File: config.mk
export PLATFORM = ihp-sg13g2
export DESIGN_NAME = status_led_ctrl
export DESIGN_NICKNAME = d
export VERILOG_FILES = /design/src/rtl/status_led_pkg.sv /design/src/rtl/status_led_chan.sv /design/src/rtl/status_led_ctrl.sv
export SDC_FILE = /design/constraint.sdc
export NUM_CORES = 1
export LEC_CHECK = 0
export ABC_CLOCK_PERIOD_IN_PS = 3100
export BUFFER_PORTS_ARGS = -buffer_cell sg13g2_buf_2
export CAP_MARGIN = 20
export CORE_ASPECT_RATIO = 0.9
export CORE_UTILIZATION = 49
export CTS_BUF_LIST = sg13g2_buf_4
export CTS_CLUSTER_DIAMETER = 60
export DETAILED_ROUTE_END_ITERATION = 7
export GPL_TIMING_DRIVEN = 0
export PLACE_DENSITY = 0.7
export SLEW_MARGIN = 0
export SYNTH_ARGS = -nofsm -noshare
export SYNTH_HDL_FRONTEND = slang
export SYNTH_SLANG_ARGS = --single-unit
File: constraint.sdc
create_clock -name clk_i -period 3.1 [get_ports clk_i]
set_input_delay 0.465 -clock clk_i [delete_from_list [all_inputs] [get_ports clk_i]]
set_output_delay 0.465 -clock clk_i [all_outputs]
set_load 0.01 [all_outputs]
File: src/rtl/status_led_pkg.sv
// Shared types and widths for the status LED controller.
package status_led_pkg;

    localparam int ModeW = 3;
    localparam int DutyW = 8;
    localparam int CodeW = 4;

    typedef enum logic [ModeW-1:0] {
        MODE_OFF   = 3'd0,
        MODE_ON    = 3'd1,
        MODE_BLINK = 3'd2,
        MODE_PWM   = 3'd3,
        MODE_CODE  = 3'd4
    } led_mode_e;

    typedef enum logic [1:0] {
        CODE_IDLE,
        CODE_ON,
        CODE_OFF,
        CODE_GAP
    } code_state_e;

    function automatic int max_int(input int a, input int b);
        return (a > b) ? a : b;
    endfunction

endpackage

File: src/rtl/status_led_chan.sv
// One LED channel: blink/fast timers, optional PWM counter, blink-code FSM, alert latch.
// PWM support is built only when STATUS_LED_PWM_EN is defined; otherwise mode 3 lights steadily.
//
// state     | meaning
// CODE_IDLE | dark, samples code_i each clk, nonzero starts a sequence
// CODE_ON   | lit for PulseTicks ticks
// CODE_OFF  | dark for PulseTicks ticks, then next pulse or gap
// CODE_GAP  | dark for GapTicks ticks after the last pulse
module status_led_chan
    import status_led_pkg::*;
#(
    parameter int BlinkTicks = 500,
    parameter int FastTicks  = 62,
    parameter int PulseTicks = 200,
    parameter int GapTicks   = 1500
) (
    input  logic             clk_i,
    input  logic             rst_i,
    input  logic             tick_i,
    input  logic [ModeW-1:0] mode_i,
    input  logic [DutyW-1:0] duty_i,
    input  logic [CodeW-1:0] code_i,
    input  logic             alert_set_i,
    input  logic             alert_clr_i,
    output logic             led_o,
    output logic             alert_o
);

    localparam int MaxTicks = max_int(max_int(BlinkTicks, FastTicks), max_int(PulseTicks, GapTicks));
    localparam int CntW = $clog2(MaxTicks + 1);
    localparam logic [CntW-1:0] BlinkLd = CntW'(BlinkTicks - 1);
    localparam logic [CntW-1:0] FastLd  = CntW'(FastTicks - 1);
    localparam logic [CntW-1:0] PulseLd = CntW'(PulseTicks - 1);
    localparam logic [CntW-1:0] GapLd   = CntW'(GapTicks - 1);

    logic [ModeW-1:0] mode_q, mode_d;
    logic             alert_q, alert_d;
    logic [CntW-1:0]  blink_cnt_q, blink_cnt_d;
    logic             blink_lit_q, blink_lit_d;
    logic [CntW-1:0]  fast_cnt_q, fast_cnt_d;
    logic             fast_lit_q, fast_lit_d;
    code_state_e      code_st_q, code_st_d;
    logic [CntW-1:0]  code_cnt_q, code_cnt_d;
    logic [CodeW-1:0] rem_q, rem_d;
    logic             led_q, led_d;
    logic             mode_chg;
    logic             mode_lit;
    logic             pwm_lit;

    assign mode_chg = (mode_i != mode_q);

`ifdef STATUS_LED_PWM_EN
    logic [DutyW-1:0] pwm_q, pwm_d;

    always_comb pwm_d = mode_chg ? '0 : pwm_q + 1'b1;

    always_ff @(posedge clk_i or posedge rst_i) begin
        if (rst_i) pwm_q <= '0;
        else       pwm_q <= pwm_d;
    end

    assign pwm_lit = (pwm_d < duty_i);
`else
    logic unused_duty;
    assign unused_duty = ^duty_i;
    assign pwm_lit = 1'b1;
`endif

    always_comb begin
        mode_d  = mode_i;
        alert_d = alert_set_i | (alert_q & ~alert_clr_i);

        blink_cnt_d = blink_cnt_q;
        blink_lit_d = blink_lit_q;
        if (mode_chg) begin
            blink_cnt_d = BlinkLd;
            blink_lit_d = 1'b1;
        end else if (tick_i) begin
            if (blink_cnt_q == '0) begin
                blink_cnt_d = BlinkLd;
                blink_lit_d = ~blink_lit_q;
            end else begin
                blink_cnt_d = blink_cnt_q - 1'b1;
            end
        end

        // Fast timer is held at its lit phase until the alert has actually latched.
        fast_cnt_d = fast_cnt_q;
        fast_lit_d = fast_lit_q;
        if (!alert_q) begin
            fast_cnt_d = FastLd;
            fast_lit_d = 1'b1;
        end else if (tick_i) begin
            if (fast_cnt_q == '0) begin
                fast_cnt_d = FastLd;
                fast_lit_d = ~fast_lit_q;
            end else begin
                fast_cnt_d = fast_cnt_q - 1'b1;
            end
        end

        code_st_d  = code_st_q;
        code_cnt_d = code_cnt_q;
        rem_d      = rem_q;
        if (mode_chg) begin
            code_st_d  = CODE_IDLE;
            code_cnt_d = '0;
            rem_d      = '0;
        end else begin
            case (code_st_q)
                CODE_IDLE: if (code_i != '0) begin
                    rem_d      = code_i;
                    code_st_d  = CODE_ON;
                    code_cnt_d = PulseLd;
                end
                CODE_ON: if (tick_i) begin
                    if (code_cnt_q == '0) begin
                        code_st_d  = CODE_OFF;
                        code_cnt_d = PulseLd;
                    end else begin
                        code_cnt_d = code_cnt_q - 1'b1;
                    end
                end
                CODE_OFF: if (tick_i) begin
                    if (code_cnt_q != '0) begin
                        code_cnt_d = code_cnt_q - 1'b1;
                    end else if (rem_q > 4'd1) begin
                        rem_d      = rem_q - 1'b1;
                        code_st_d  = CODE_ON;
                        code_cnt_d = PulseLd;
                    end else begin
                        code_st_d  = CODE_GAP;
                        code_cnt_d = GapLd;
                    end
                end
                default: if (tick_i) begin
                    if (code_cnt_q == '0) code_st_d = CODE_IDLE;
                    else                  code_cnt_d = code_cnt_q - 1'b1;
                end
            endcase
        end

        case (mode_i)
            MODE_ON:    mode_lit = 1'b1;
            MODE_BLINK: mode_lit = blink_lit_d;
            MODE_PWM:   mode_lit = pwm_lit;
            MODE_CODE:  mode_lit = (code_st_d == CODE_ON);
            default:    mode_lit = 1'b0;
        endcase

        led_d = alert_d ? fast_lit_d : mode_lit;
    end

    always_ff @(posedge clk_i or posedge rst_i) begin
        if (rst_i) begin
            mode_q      <= '0;
            alert_q     <= 1'b0;
            blink_cnt_q <= '0;
            blink_lit_q <= 1'b0;
            fast_cnt_q  <= '0;
            fast_lit_q  <= 1'b0;
            code_st_q   <= CODE_IDLE;
            code_cnt_q  <= '0;
            rem_q       <= '0;
            led_q       <= 1'b0;
        end else begin
            mode_q      <= mode_d;
            alert_q     <= alert_d;
            blink_cnt_q <= blink_cnt_d;
            blink_lit_q <= blink_lit_d;
            fast_cnt_q  <= fast_cnt_d;
            fast_lit_q  <= fast_lit_d;
            code_st_q   <= code_st_d;
            code_cnt_q  <= code_cnt_d;
            rem_q       <= rem_d;
            led_q       <= led_d;
        end
    end

    assign led_o   = led_q;
    assign alert_o = alert_q;

endmodule

File: src/rtl/status_led_ctrl.sv
// Multi-channel status LED controller: shared base-tick prescaler, per-channel engines, pin polarity.
// Build with STATUS_LED_PWM_EN defined to enable PWM dimming in mode 3.
module status_led_ctrl
    import status_led_pkg::*;
#(
    parameter int   NumLeds    = 2,
    parameter int   TickDiv    = 100000,
    parameter int   BlinkTicks = 500,
    parameter int   FastTicks  = 62,
    parameter int   PulseTicks = 200,
    parameter int   GapTicks   = 1500,
    parameter logic ActiveLow  = 1'b0
) (
    input  logic                     clk_i,
    input  logic                     rst_i,
    input  logic [ModeW*NumLeds-1:0] mode_i,
    input  logic [DutyW*NumLeds-1:0] duty_i,
    input  logic [CodeW*NumLeds-1:0] code_i,
    input  logic [NumLeds-1:0]       alert_set_i,
    input  logic [NumLeds-1:0]       alert_clr_i,
    output logic [NumLeds-1:0]       led_o,
    output logic [NumLeds-1:0]       alert_o,
    output logic                     tick_o
);

    localparam int PreW = $clog2(TickDiv);
    localparam logic [PreW-1:0] PreLast = PreW'(TickDiv - 1);

    logic [PreW-1:0]    pre_q, pre_d;
    logic               tick;
    logic [NumLeds-1:0] led_raw;

    assign tick = (pre_q == PreLast);

    always_comb pre_d = tick ? '0 : pre_q + 1'b1;

    always_ff @(posedge clk_i or posedge rst_i) begin
        if (rst_i) pre_q <= '0;
        else       pre_q <= pre_d;
    end

    assign tick_o = tick;

    for (genvar i = 0; i < NumLeds; i++) begin : g_chan
        status_led_chan #(
            .BlinkTicks (BlinkTicks),
            .FastTicks  (FastTicks),
            .PulseTicks (PulseTicks),
            .GapTicks   (GapTicks)
        ) u_chan (
            .clk_i       (clk_i),
            .rst_i       (rst_i),
            .tick_i      (tick),
            .mode_i      (mode_i[i*ModeW +: ModeW]),
            .duty_i      (duty_i[i*DutyW +: DutyW]),
            .code_i      (code_i[i*CodeW +: CodeW]),
            .alert_set_i (alert_set_i[i]),
            .alert_clr_i (alert_clr_i[i]),
            .led_o       (led_raw[i]),
            .alert_o     (alert_o[i])
        );
    end

    // Polarity is applied after the register so reset drives the pins dark.
    assign led_o = ActiveLow ? ~led_raw : led_raw;

endmodule

File: ihp-sg13g2_excerpts/config.mk
# Some lines of ihp-sg13g2/config.mk
# A value set with ?= is a default, which the design's own settings replace.
export DONT_USE_CELLS += \
sg13g2_lgcp_1 \
sg13g2_sighold \
sg13g2_slgcp_1 \
sg13g2_dfrbp_2
export MIN_ROUTING_LAYER    ?= Metal2
export MAX_ROUTING_LAYER    ?= Metal5
File: ihp-sg13g2_excerpts/tech.lef
# Some lines of ihp-sg13g2/lef/sg13g2_tech.lef
LAYER Metal1
  TYPE ROUTING ;
  DIRECTION HORIZONTAL ;
  PITCH 0.42 ;
  WIDTH 0.16 ;
END Metal1
LAYER Metal2
  TYPE ROUTING ;
  DIRECTION VERTICAL ;
  PITCH 0.48 ;
  WIDTH 0.20 ;
END Metal2
LAYER Metal3
  TYPE ROUTING ;
  DIRECTION HORIZONTAL ;
  PITCH 0.42 ;
  WIDTH 0.20 ;
END Metal3
LAYER Metal4
  TYPE ROUTING ;
  DIRECTION VERTICAL ;
  PITCH 0.48 ;
  WIDTH 0.20 ;
END Metal4
LAYER Metal5
  TYPE ROUTING ;
  DIRECTION HORIZONTAL ;
  PITCH 0.42 ;
  WIDTH 0.20 ;
END Metal5
# Some lines of ihp-sg13g2/lef/sg13g2_stdcell.lef
SITE CoreSite
  CLASS CORE ;
  SIZE 0.48 BY 3.78 ;
END CoreSite
File: ihp-sg13g2_excerpts/setRC.tcl
# Some lines of ihp-sg13g2/setRC.tcl
# Resistance in kohm and capacitance in pF, per um of wire. Final timing uses extracted values instead.
set_layer_rc -layer Metal2 -resistance 2.53519E-03 -capacitance 1.69121E-04
set_layer_rc -layer Metal3 -resistance 1.54329E-03 -capacitance 1.82832E-04
set_layer_rc -layer Metal4 -resistance 6.31424E-04 -capacitance 1.66454E-04
set_layer_rc -layer Metal5 -resistance 6.84051E-04 -capacitance 8.57431E-05
set_wire_rc -signal -resistance 2.07259E-03 -capacitance 1.73072E-04
set_wire_rc -clock -resistance 2.48603E-03 -capacitance 1.44812E-04
File: ihp-sg13g2_excerpts/cells.lib
/* Parts of the Liberty data used for synthesis and timing (excerpt, values as in the source).
   Cells: for some kinds of gate, the type with the most total area after synthesis. It also covers
   part of the worst setup path after layout. Some of that path's arcs have their delay table, with
   only the index points near the path's slews and loads. Further tables are examples, with their
   first few index points only. Everything else is left out. */
/* ihp-sg13g2/lib/sg13g2_stdcell_typ_1p20V_25C.lib */
library (sg13g2_stdcell_typ_1p20V_25C) {
  delay_model : table_lookup;
  capacitive_load_unit (1,pf);
  leakage_power_unit : "1pW";
  time_unit : "1ns";
  voltage_unit : "1V";
  nom_temperature : 25;
  nom_voltage : 1.2;
  operating_conditions (sg13g2_stdcell_typ_1p20V_25C) {
    process : 1;
    temperature : 25;
    voltage : 1.2;
  }
  power_lut_template (POWER_7x7ds1) {
    variable_1 : input_transition_time;
    variable_2 : total_output_net_capacitance;
  }
  lu_table_template (TIMING_DELAY_7x7ds1) {
    variable_1 : input_net_transition;
    variable_2 : total_output_net_capacitance;
  }
  power_lut_template (passive_POWER_7x1ds1) {
    variable_1 : input_transition_time;
  }
  cell (sg13g2_and4_1) {
    area : 14.5152;
    pin (X) {
      direction : "output";
      function : "(A*B*C*D)";
      max_capacitance : 0.3;
      timing () {
        related_pin : "B";
        timing_sense : positive_unate;
        timing_type : combinational;
        cell_rise (TIMING_DELAY_7x7ds1) {
          index_1 ("0.0966, 0.174");
          index_2 ("0.001, 0.0234");
          values ( \
            "0.157046, 0.240545", \
            "0.18056, 0.26552" \
          );
        }
      }
    }
    pin (A) {
      direction : "input";
      capacitance : 0.00236977;
    }
    pin (B) {
      direction : "input";
      capacitance : 0.00249579;
    }
    pin (C) {
      direction : "input";
      capacitance : 0.00249119;
    }
    pin (D) {
      direction : "input";
      capacitance : 0.00249915;
    }
  }
  cell (sg13g2_buf_1) {
    area : 7.2576;
    pin (X) {
      direction : "output";
      function : "A";
      max_capacitance : 0.3;
      timing () {
        related_pin : "A";
        timing_sense : positive_unate;
        timing_type : combinational;
        cell_rise (TIMING_DELAY_7x7ds1) {
          index_1 ("0.0186, 0.0966, 0.174");
          index_2 ("0.001, 0.0234, 0.039, 0.0648, 0.108");
          values ( \
            "0.0497009, 0.115315, 0.158891, 0.230819, 0.350969", \
            "0.0829743, 0.149228, 0.192875, 0.26469, 0.385024", \
            "0.103788, 0.170779, 0.214343, 0.286279, 0.406452" \
          );
        }
      }
    }
    pin (A) {
      direction : "input";
      capacitance : 0.00226339;
    }
  }
  cell (sg13g2_buf_2) {
    area : 9.072;
    pin (X) {
      direction : "output";
      function : "A";
      max_capacitance : 0.6;
      timing () {
        related_pin : "A";
        timing_sense : positive_unate;
        timing_type : combinational;
        cell_rise (TIMING_DELAY_7x7ds1) {
          index_1 ("0.174, 0.3294");
          index_2 ("0.001, 0.0468, 0.078");
          values ( \
            "0.117733, 0.190429, 0.234213", \
            "0.152792, 0.229717, 0.272788" \
          );
        }
      }
    }
    pin (A) {
      direction : "input";
      capacitance : 0.00261926;
    }
  }
  cell (sg13g2_dfrbpq_1) {
    area : 48.9888;
    cell_leakage_power : 510.516;
    pin (Q) {
      direction : "output";
      function : "IQ";
      max_capacitance : 0.3;
      timing () {
        related_pin : "CLK";
        timing_sense : non_unate;
        timing_type : rising_edge;
        cell_rise (TIMING_DELAY_7x7ds1) {
          index_1 ("0.0186, 0.0966, 0.174");
          index_2 ("0.001, 0.0234");
          values ( \
            "0.156312, 0.221556", \
            "0.193883, 0.259702", \
            "0.219552, 0.28525" \
          );
        }
      }
    }
    pin (CLK) {
      direction : "input";
      capacitance : 0.00276968;
      internal_power () {
        rise_power (passive_POWER_7x1ds1) {
          index_1 ("0.0186, 0.0966, 0.174");
          values ( \
            "0.0110468, 0.0106605, 0.0106869" \
          );
        }
      }
    }
    pin (D) {
      direction : "input";
      capacitance : 0.00141962;
    }
    pin (RESET_B) {
      direction : "input";
      capacitance : 0.00508666;
    }
    ff (IQ,IQN) {
      clear : "RESET_B'";
      clocked_on : "CLK";
      next_state : "D";
    }
  }
  cell (sg13g2_inv_2) {
    area : 7.2576;
    pin (Y) {
      direction : "output";
      function : "!(A)";
      max_capacitance : 0.6;
      timing () {
        related_pin : "A";
        timing_sense : negative_unate;
        timing_type : combinational;
        cell_rise (TIMING_DELAY_7x7ds1) {
          index_1 ("0.0966, 0.174, 0.3294, 0.6408");
          index_2 ("0.001, 0.0468");
          values ( \
            "0.0336635, 0.126716", \
            "0.0413265, 0.160105", \
            "0.0504743, 0.212087", \
            "0.0607632, 0.287058" \
          );
        }
      }
    }
    pin (A) {
      direction : "input";
      capacitance : 0.00567488;
    }
  }
  cell (sg13g2_nand2_1) {
    area : 7.2576;
    pin (Y) {
      direction : "output";
      function : "!(A*B)";
      max_capacitance : 0.3;
      timing () {
        related_pin : "A";
        timing_sense : negative_unate;
        timing_type : combinational;
        cell_fall (TIMING_DELAY_7x7ds1) {
          index_1 ("0.174, 0.3294, 0.6408");
          index_2 ("0.001, 0.0234");
          values ( \
            "0.0657727, 0.201198", \
            "0.083334, 0.257155", \
            "0.108238, 0.339725" \
          );
        }
      }
    }
    pin (A) {
      direction : "input";
      capacitance : 0.00288593;
    }
    pin (B) {
      direction : "input";
      capacitance : 0.00297812;
    }
  }
  cell (sg13g2_nand3_1) {
    area : 9.072;
    cell_leakage_power : 87.1848;
    pin (Y) {
      direction : "output";
      function : "!(A*B*C)";
      max_capacitance : 0.3;
    }
    pin (A) {
      direction : "input";
      capacitance : 0.00287977;
    }
    pin (B) {
      direction : "input";
      capacitance : 0.00300949;
    }
    pin (C) {
      direction : "input";
      capacitance : 0.00297917;
    }
  }
  cell (sg13g2_nor2_1) {
    area : 7.2576;
    cell_leakage_power : 82.9235;
    pin (Y) {
      direction : "output";
      function : "!(A+B)";
      max_capacitance : 0.3;
    }
    pin (A) {
      direction : "input";
      capacitance : 0.00304068;
    }
    pin (B) {
      direction : "input";
      capacitance : 0.00291906;
    }
  }
  cell (sg13g2_o21ai_1) {
    area : 9.072;
    cell_leakage_power : 126.64;
    pin (Y) {
      direction : "output";
      function : "!((A1+A2)*B1)";
      max_capacitance : 0.3;
      internal_power () {
        related_pin : "B1";
        rise_power (POWER_7x7ds1) {
          index_1 ("0.0186, 0.0966");
          index_2 ("0.001, 0.0234, 0.039");
          values ( \
            "0.00172614, 0.00224959, 0.00224182", \
            "0.00156982, 0.00200902, 0.00204874" \
          );
        }
      }
    }
    pin (A1) {
      direction : "input";
      capacitance : 0.00337155;
    }
    pin (A2) {
      direction : "input";
      capacitance : 0.0033406;
    }
    pin (B1) {
      direction : "input";
      capacitance : 0.00320963;
    }
  }
}
## Word-level counts from Yosys, hierarchy flattened

Index checks and enable logic that the tools add are counted.
Widths: inputs -> output; s select.

| storage, ports and cells | value |
|---|---|
| register bits | 109 |
| input port bits | 36 |
| output and inout port bits | 5 |
| word-level logic and storage cells | 178 |

| operators by class | value |
|---|---|
| add/sub/neg operators | 9 |
| order comparisons | 2 |
| equality and inequality tests | 31 |
| muxes and demuxes | 81 |
| bitwise logic cells | 10 |
| reductions and logical operators | 24 |

Operators by type and width:

| operator | number |
|---|---|
| $mux 11 | 30 |
| $logic_not 11->1 | 6 |
| $pmux 11 s3 | 2 |
| $sub 11x1->11 const B | 6 |
| $mux 4 | 10 |
| $mux 2 | 18 |
| $reduce_bool 11->1 | 2 |
| $reduce_and 5->1 | 4 |
| $ne 3x2->1 const B | 6 |
| $add 17x1->17 const B | 1 |
| $eq 17x17->1 const B | 1 |
| $mux 17 | 1 |
| $pmux 4 s2 | 2 |
| $mux 1 | 14 |
| $eq 3x2->1 const B | 4 |
| $ne 3x1->1 const B | 4 |
| $pmux 2 s3 | 2 |
| $reduce_bool 3->1 | 4 |
| $ne 5x4->1 const B | 2 |
| $eq 2x1->1 const B | 4 |
| $gt 4x1->1 const B | 2 |
| $reduce_bool 4->1 | 2 |
| $sub 4x1->4 const B | 2 |
| $eq 3x1->1 const B | 2 |
| 11 further kinds | 26 |

## Longest topological paths before layout

| logic depth | value |
|---|---|
| depth after elaboration | 9 |
| gate-level depth with buffers | 11 |
| gate-level depth less buffers | 7 |

## Hierarchy

Synthesis repeated with hierarchy kept, for this count alone.

| second synthesis, totals | value |
|---|---|
| cells, all modules | 634 |
| area, all modules | 10421.7 µm² |

Modules (own cells, without submodules):

| module | times used | cells an instance | area each (µm²) | seq. area each (µm²) |
|---|---|---|---|---|
| status_led_chan at g_chan[1].u_chan | 1 | 283 | 4543.1 | 2253.5 |
| status_led_chan at g_chan[0].u_chan | 1 | 280 | 4456.1 | 2253.5 |
| status_led_ctrl | 1 | 71 | 1422.5 | 832.8 |

## Least setup slack after synthesis

No wires, ideal clock.

| timing path | value |
|---|---|
| kind | reg2out |
| start point | register pre_q[5] |
| end point | output tick_o |
| arrival time | 1.041 ns |
| required time | 2.635 ns |
| slack | 1.594 ns |
| stages on the path, launching flop included | 7 |
| path buffers | 2 |
| path through | dfrbpq_1 -> buf_8 -> or4_1 -> nor4_2 -> nand2_1 -> buf_4 -> inv_2 |

| between the ends | value |
|---|---|
| longest elaborated chain between the ends | 1 |

RTL lines:

| what | RTL line | source |
|---|---|---|
| start, declared | status_led_ctrl.sv:29 | `logic [PreW-1:0] pre_q, pre_d;` |
| start signal, assigned | status_led_ctrl.sv:39 | `else pre_q <= pre_d;` |
| $eq 17x17->1 | status_led_ctrl.sv:33 | `assign tick = (pre_q == PreLast);` |
| end, declared | status_led_ctrl.sv:23 | `output logic tick_o` |

No other way between the ends.

## Worst setup path after layout

| timing path | value |
|---|---|
| start point | register pre_q[0] |
| end point | output tick_o |

The elaborated chain is that of the path after synthesis.

## Use of the excerpt's cells after synthesis

Instances and area:

| cell type | number | total area (µm²) |
|---|---|---|
| dfrbpq_1 | 109 | 5339.8 |
| o21ai_1 | 49 | 444.5 |
| nor2_1 | 56 | 406.4 |
| nand3_1 | 43 | 390.1 |
| nand2_1 | 50 | 362.9 |
| buf_1 | 31 | 225.0 |
| and4_1 | 5 | 72.6 |
| buf_2 | 4 | 36.3 |
| inv_2 | 1 | 7.3 |
| types not in the excerpt (26) | 306 | 3394.6 |
| total | 654 | 10679.4 |

## Cell delays on the worst setup path of the routed design

Loads are pin plus wire capacitance. Wire resistance can move a delay away from a plain table lookup.

| launch | value |
|---|---|
| kind | reg2out |
| launch clock arrival | 0.2974 ns |

Arcs:

| cell type | arc | edge in and out | wire delay to the input (ns) | input slew (ns) | output load (pF) | arc delay (ns) | output arrival (ns) |
|---|---|---|---|---|---|---|---|
| dfrbpq_1 | CLK->Q | rise->rise | 0.0000 | 0.0495 | 0.0227 | 0.2345 | 0.5319 |
| and4_1 | B->X | rise->rise | 0.0001 | 0.0988 | 0.0039 | 0.1685 | 0.7005 |
| buf_1 | A->X | rise->rise | 0.0000 | 0.0422 | 0.0213 | 0.1191 | 0.8196 |
| and2_1 | B->X | rise->rise | 0.0003 | 0.0940 | 0.0049 | 0.1128 | 0.9327 |
| buf_4 | A->X | rise->rise | 0.0000 | 0.0346 | 0.0232 | 0.0975 | 1.0303 |
| buf_1 | A->X | rise->rise | 0.0000 | 0.0393 | 0.0224 | 0.1211 | 1.1514 |
| buf_1 | A->X | rise->rise | 0.0001 | 0.0984 | 0.0478 | 0.2176 | 1.3691 |
| nand2_1 | A->Y | rise->fall | 0.0006 | 0.1996 | 0.0050 | 0.0937 | 1.4634 |
| buf_4 | A->X | fall->fall | 0.0000 | 0.0688 | 0.0230 | 0.1017 | 1.5651 |
| buf_1 | A->X | fall->fall | 0.0004 | 0.0327 | 0.0602 | 0.1955 | 1.7610 |
| inv_2 | A->Y | fall->rise | 0.0010 | 0.1902 | 0.0086 | 0.0627 | 1.8248 |
| buf_1 | A->X | rise->rise | 0.0000 | 0.0510 | 0.0609 | 0.2328 | 2.0576 |
| buf_2 | A->X | rise->rise | 0.0026 | 0.2522 | 0.0126 | 0.1543 | 2.2146 |

| end of the path | value |
|---|---|
| arrival time | 2.2148 ns |
| required time | 2.6350 ns |
| slack | 0.4202 ns |

==> impl_metrics.sql <==
INSERT INTO impl_metrics (metric_group, metric, value, unit) VALUES
('min_path', 'hp-class', 'primary input to register', ''),
('worst_setup_path', 'critical_path_class', 'register to output port', ''),
('timing', 'slew-limit-headroom', '0.8348', ''),
('timing', 'worst_slew_pin_slew', '0.4141', 'ns'),
('timing', 'skew', '0.006199', 'ns'),
('timing', 'timing_limited_maximum_frequency', '0.3732', 'GHz'),
('logic_synthesis', 'synth_sequential_area_ratio', '0.5000', ''),
('worst_setup_path', 'critical_path_arrival', '2.21', 'ns'),
('floorplanning', 'chipHeight', '175.1', 'um'),
('clock_network', 'cts-htree-levels', '4', ''),
('floorplanning', 'io_pins', '41', ''),
('routing', 'detailedRoute.firstIterationViolations', '286', ''),
('pwr', 'share_seq_of_total_power', '0.723', ''),
('logic_synthesis', 'synthesis.nets', '690', ''),
('floorplanning', 'tap_cells', '0', ''),
('logic_synthesis', 'synthDistinctLibCells', '35', ''),
('global_routing', 'grt_use_total', '0.08069', ''),
('logic_synthesis', 'syn_area', '10680', 'um^2'),
('timing', 'finalSetupTns', '0', 'ns'),
('worst_setup_path', 'worstSetupEndpointType', 'output port', ''),
('routing', 'drtPass1Iterations', '5', ''),
('routing', 'avgRoutedWirePerCell', '26.60', 'um'),
('routing', 'drt-total-wl', '19630', 'um'),
('logic_synthesis', 'ys_warn_count', '1', ''),
('timing', 'hold_ws', '0.2651', 'ns'),
('clock_network', 'cts_inserted_buffers', '17', ''),
('place', 'dp_hpwl', '14850', 'um'),
('pwr', 'power_spent_charging_and_discharging_nets', '0.4476', 'mW'),
('place', 'io_buffer_count', '24', ''),
('place', 'area_after_dpl', '11190', 'um^2'),
('logic_synthesis', 'synthMostInstantiatedCell', 'sg13g2_dfrbpq_1', ''),
('global_routing', 'grt_pass1_wl', '31720', 'um'),
('timing', 'grt_setup_unrepaired', 'no', ''),
('clock_network', 'clockRootBuffer', 'sg13g2_buf_4', ''),
('floorplanning', 'initial_core_util', '0.5062', ''),
('cells_and_area', 'utilization', '0.5427', ''),
('outcome', 'failed_checks', 'max-fanout violations', ''),
('logic_synthesis', 'postSynthRegisterBits', '109', ''),
('floorplanning', 'row_count', '36', ''),
('timing', 'final.min_clock_period', '2.680', 'ns'),
('pwr', 'power.switching_fraction', '0.1729', ''),
('clock_network', 'clock_tree_from_tritoncts', 'done', ''),
('clock_network', 'insertion_delay', '0.30', 'ns'),
('timing', 'fanout_violations', '1', ''),
('pwr', 'total_leakage_power', '658.2', 'nW'),
('cells_and_area', 'final_layout_fill_cell_count', '1148', ''),
('pwr', 'power.density', '226.1', 'nW/um^2'),
('place', 'finalWeightedCongestion', '0.4421', ''),
('clock_network', 'cts_post_setup_buffers_inserted', '0', ''),
('pwr', 'combinationalPowerShare', '0.083', ''),
('logic_synthesis', 'synthFlopType', 'sg13g2_dfrbpq_1', ''),
('worst_setup_path', 'worstPathMaxFanout', '8', ''),
('logic_synthesis', 'ys_top_cells_by_area', 'sg13g2_dfrbpq_1, sg13g2_o21ai_1, sg13g2_nor2_1', ''),
('global_routing', 'number_of_global_route_vias_before_repair', '4970', ''),
('worst_setup_path', 'setup.worst_path.start_class', 'register', ''),
('global_routing', 'antenna_found_initial', '0', ''),
('clock_network', 'clock_sinks', '109', ''),
('cells_and_area', 'finish.net_count', '773', ''),
('routing', 'detail_route.vias_per_cell', '6.804', ''),
('floorplanning', 'fp.coreArea', '21100', 'um^2'),
('logic_synthesis', 'synthCells', '654', ''),
('cells_and_area', 'antenna_cells', '0', ''),
('logic_synthesis', 'synth.top_cells.by_count', 'sg13g2_dfrbpq_1, sg13g2_nor2_1, sg13g2_nand2_1', ''),
('floorplanning', 'die_area', '33370', 'um^2'),
('clock_network', 'clkSlewWorstSetupHoldPaths', '0.05', 'ns'),
('timing', 'timing_hold_violations_final', '0', ''),
('timing', 'final_min_period_over_clock_period', '0.8644', ''),
('outcome', 'run_status', 'finished, violations left', ''),
('clock_network', 'clock_tree.buffer_depth', '2', ''),
('timing', 'finalMaxSlewViolations', '0', ''),
('floorplanning', 'die_width', '190.6', 'um');
==> sequential cells by signal, summed over array words and instances (netlist names) <==
signal / count
pre_q: 17
g_chan.u_chan.fast_lit_q: 2
g_chan.u_chan.led_o: 2
g_chan.u_chan.blink_cnt_q: 22
g_chan.u_chan.alert_o: 2
g_chan.u_chan.rem_q: 8
g_chan.u_chan.code_cnt_q: 22
g_chan.u_chan.mode_q: 6
g_chan.u_chan.blink_lit_q: 2
g_chan.u_chan.fast_cnt_q: 22
g_chan.u_chan.code_st_q: 4
==> cell families (layout without fill, tap and decap cells) <==
logic type | Yosys count | count (layout) | share of synthesized area
multiplexers | 14 | 14 | 0.02379
AO/OA/AOI/OAI | 110 | 110 | 0.1019
AND/OR/NAND/NOR | 311 | 311 | 0.2723
flip-flops | 109 | 109 | 0.5000
XOR/XNOR | 40 | 40 | 0.05437
buffers and inverters | 70 | 154 | 0.04757
==> per-layer routing <==
layer | track usage | up-vias | wire length, um | share of wire
Metal1 | - | 2530 | - | -
Metal2 | 0.2060 | 2309 | 9984 | 0.51
Metal3 | 0.1249 | 180 | 8667 | 0.44
Metal4 | 0.0005329 | 2 | 969 | 0.049
Metal5 | 0 | - | 10 | 0.00051
==> worst max-delay path, stage by stage, from the launching register on <==
cell             delay, ns
sg13g2_dfrbpq_1       0.23
sg13g2_and4_1         0.17
sg13g2_buf_1          0.12
sg13g2_and2_1         0.11
sg13g2_buf_4          0.10
sg13g2_buf_1          0.12
sg13g2_buf_1          0.22
sg13g2_nand2_1        0.09
sg13g2_buf_4          0.10
sg13g2_buf_1          0.20
sg13g2_inv_2          0.06
sg13g2_buf_1          0.23
sg13g2_buf_2          0.15
==> area by class of cell <==
type,instances,area [um^2],area share
Sequential cell,109,5340,0.4663
Multi-Input combinational cell,475,4832,0.4220
Timing Repair Buffer,64,508.0,0.04437
Buffer,39,337.5,0.02947
Clock buffer,17,246.8,0.02155
Inverter,31,170.6,0.01489
Clock inverter,3,16.33,0.001426
==> cells in the final DEF, fill, tap and decap left out, drive strengths merged <==
cell type / count
nand2b: 18
nand2: 52
a221oi: 7
xnor2: 23
buf: 120
nor2b: 6
xor2: 17
nor4: 24
nand4: 13
nor3: 32
a21o: 13
o21ai: 49
or2: 9
inv: 34
a21oi: 38
and2: 21
or3: 4
nand3: 43
nor2: 57
a22oi: 3
and4: 5
mux2: 14
nand3b: 12
or4: 10
dfrbpq: 109
and3: 5
==> power groups by stage <==
stage	clock (mW)	combinational, mW	sequential, mW
detailed placement	0	0.212	1.90
floorplan	0	0.143	1.90
global route	0.562	0.239	1.87
CTS	0.510	0.214	1.87
global placement	0	0.192	1.91
finish	0.501	0.215	1.87
==> per-stage QoR <==
stage	worst slack (ns)	cells
after floorplan	0.5552	654
final	0.4202	738
after global routing	0.2194	738
after CTS	0.4058	738
after detailed placement	0.7577	718
after global placement	-0.2198	678
==> final timing paths <==
kind / endpoint / cells after the start / from
setup / recovery: tick_o / 12 / pre_q[0]$_DFF_PP0_
hold / removal: g_chan[1].u_chan.mode_q[1]$_DFF_PP0_ / 1 / mode_i[4]
setup reg to reg: g_chan[1].u_chan.blink_cnt_q[5]$_DFFE_PP0P_ / 14 / pre_q[0]$_DFF_PP0_
max in group asynchronous: g_chan[0].u_chan.blink_cnt_q[6]$_DFFE_PP0P_ / 6 / rst_i
min in group asynchronous: g_chan[0].u_chan.rem_q[2]$_DFFE_PP0P_ / 4 / rst_i
hold reg to reg: g_chan[0].u_chan.fast_cnt_q[10]$_DFFE_PP0P_ / 2 / g_chan[0].u_chan.fast_cnt_q[10]$_DFFE_PP0P_
Note: power is estimated with default switching activity, not from simulation.
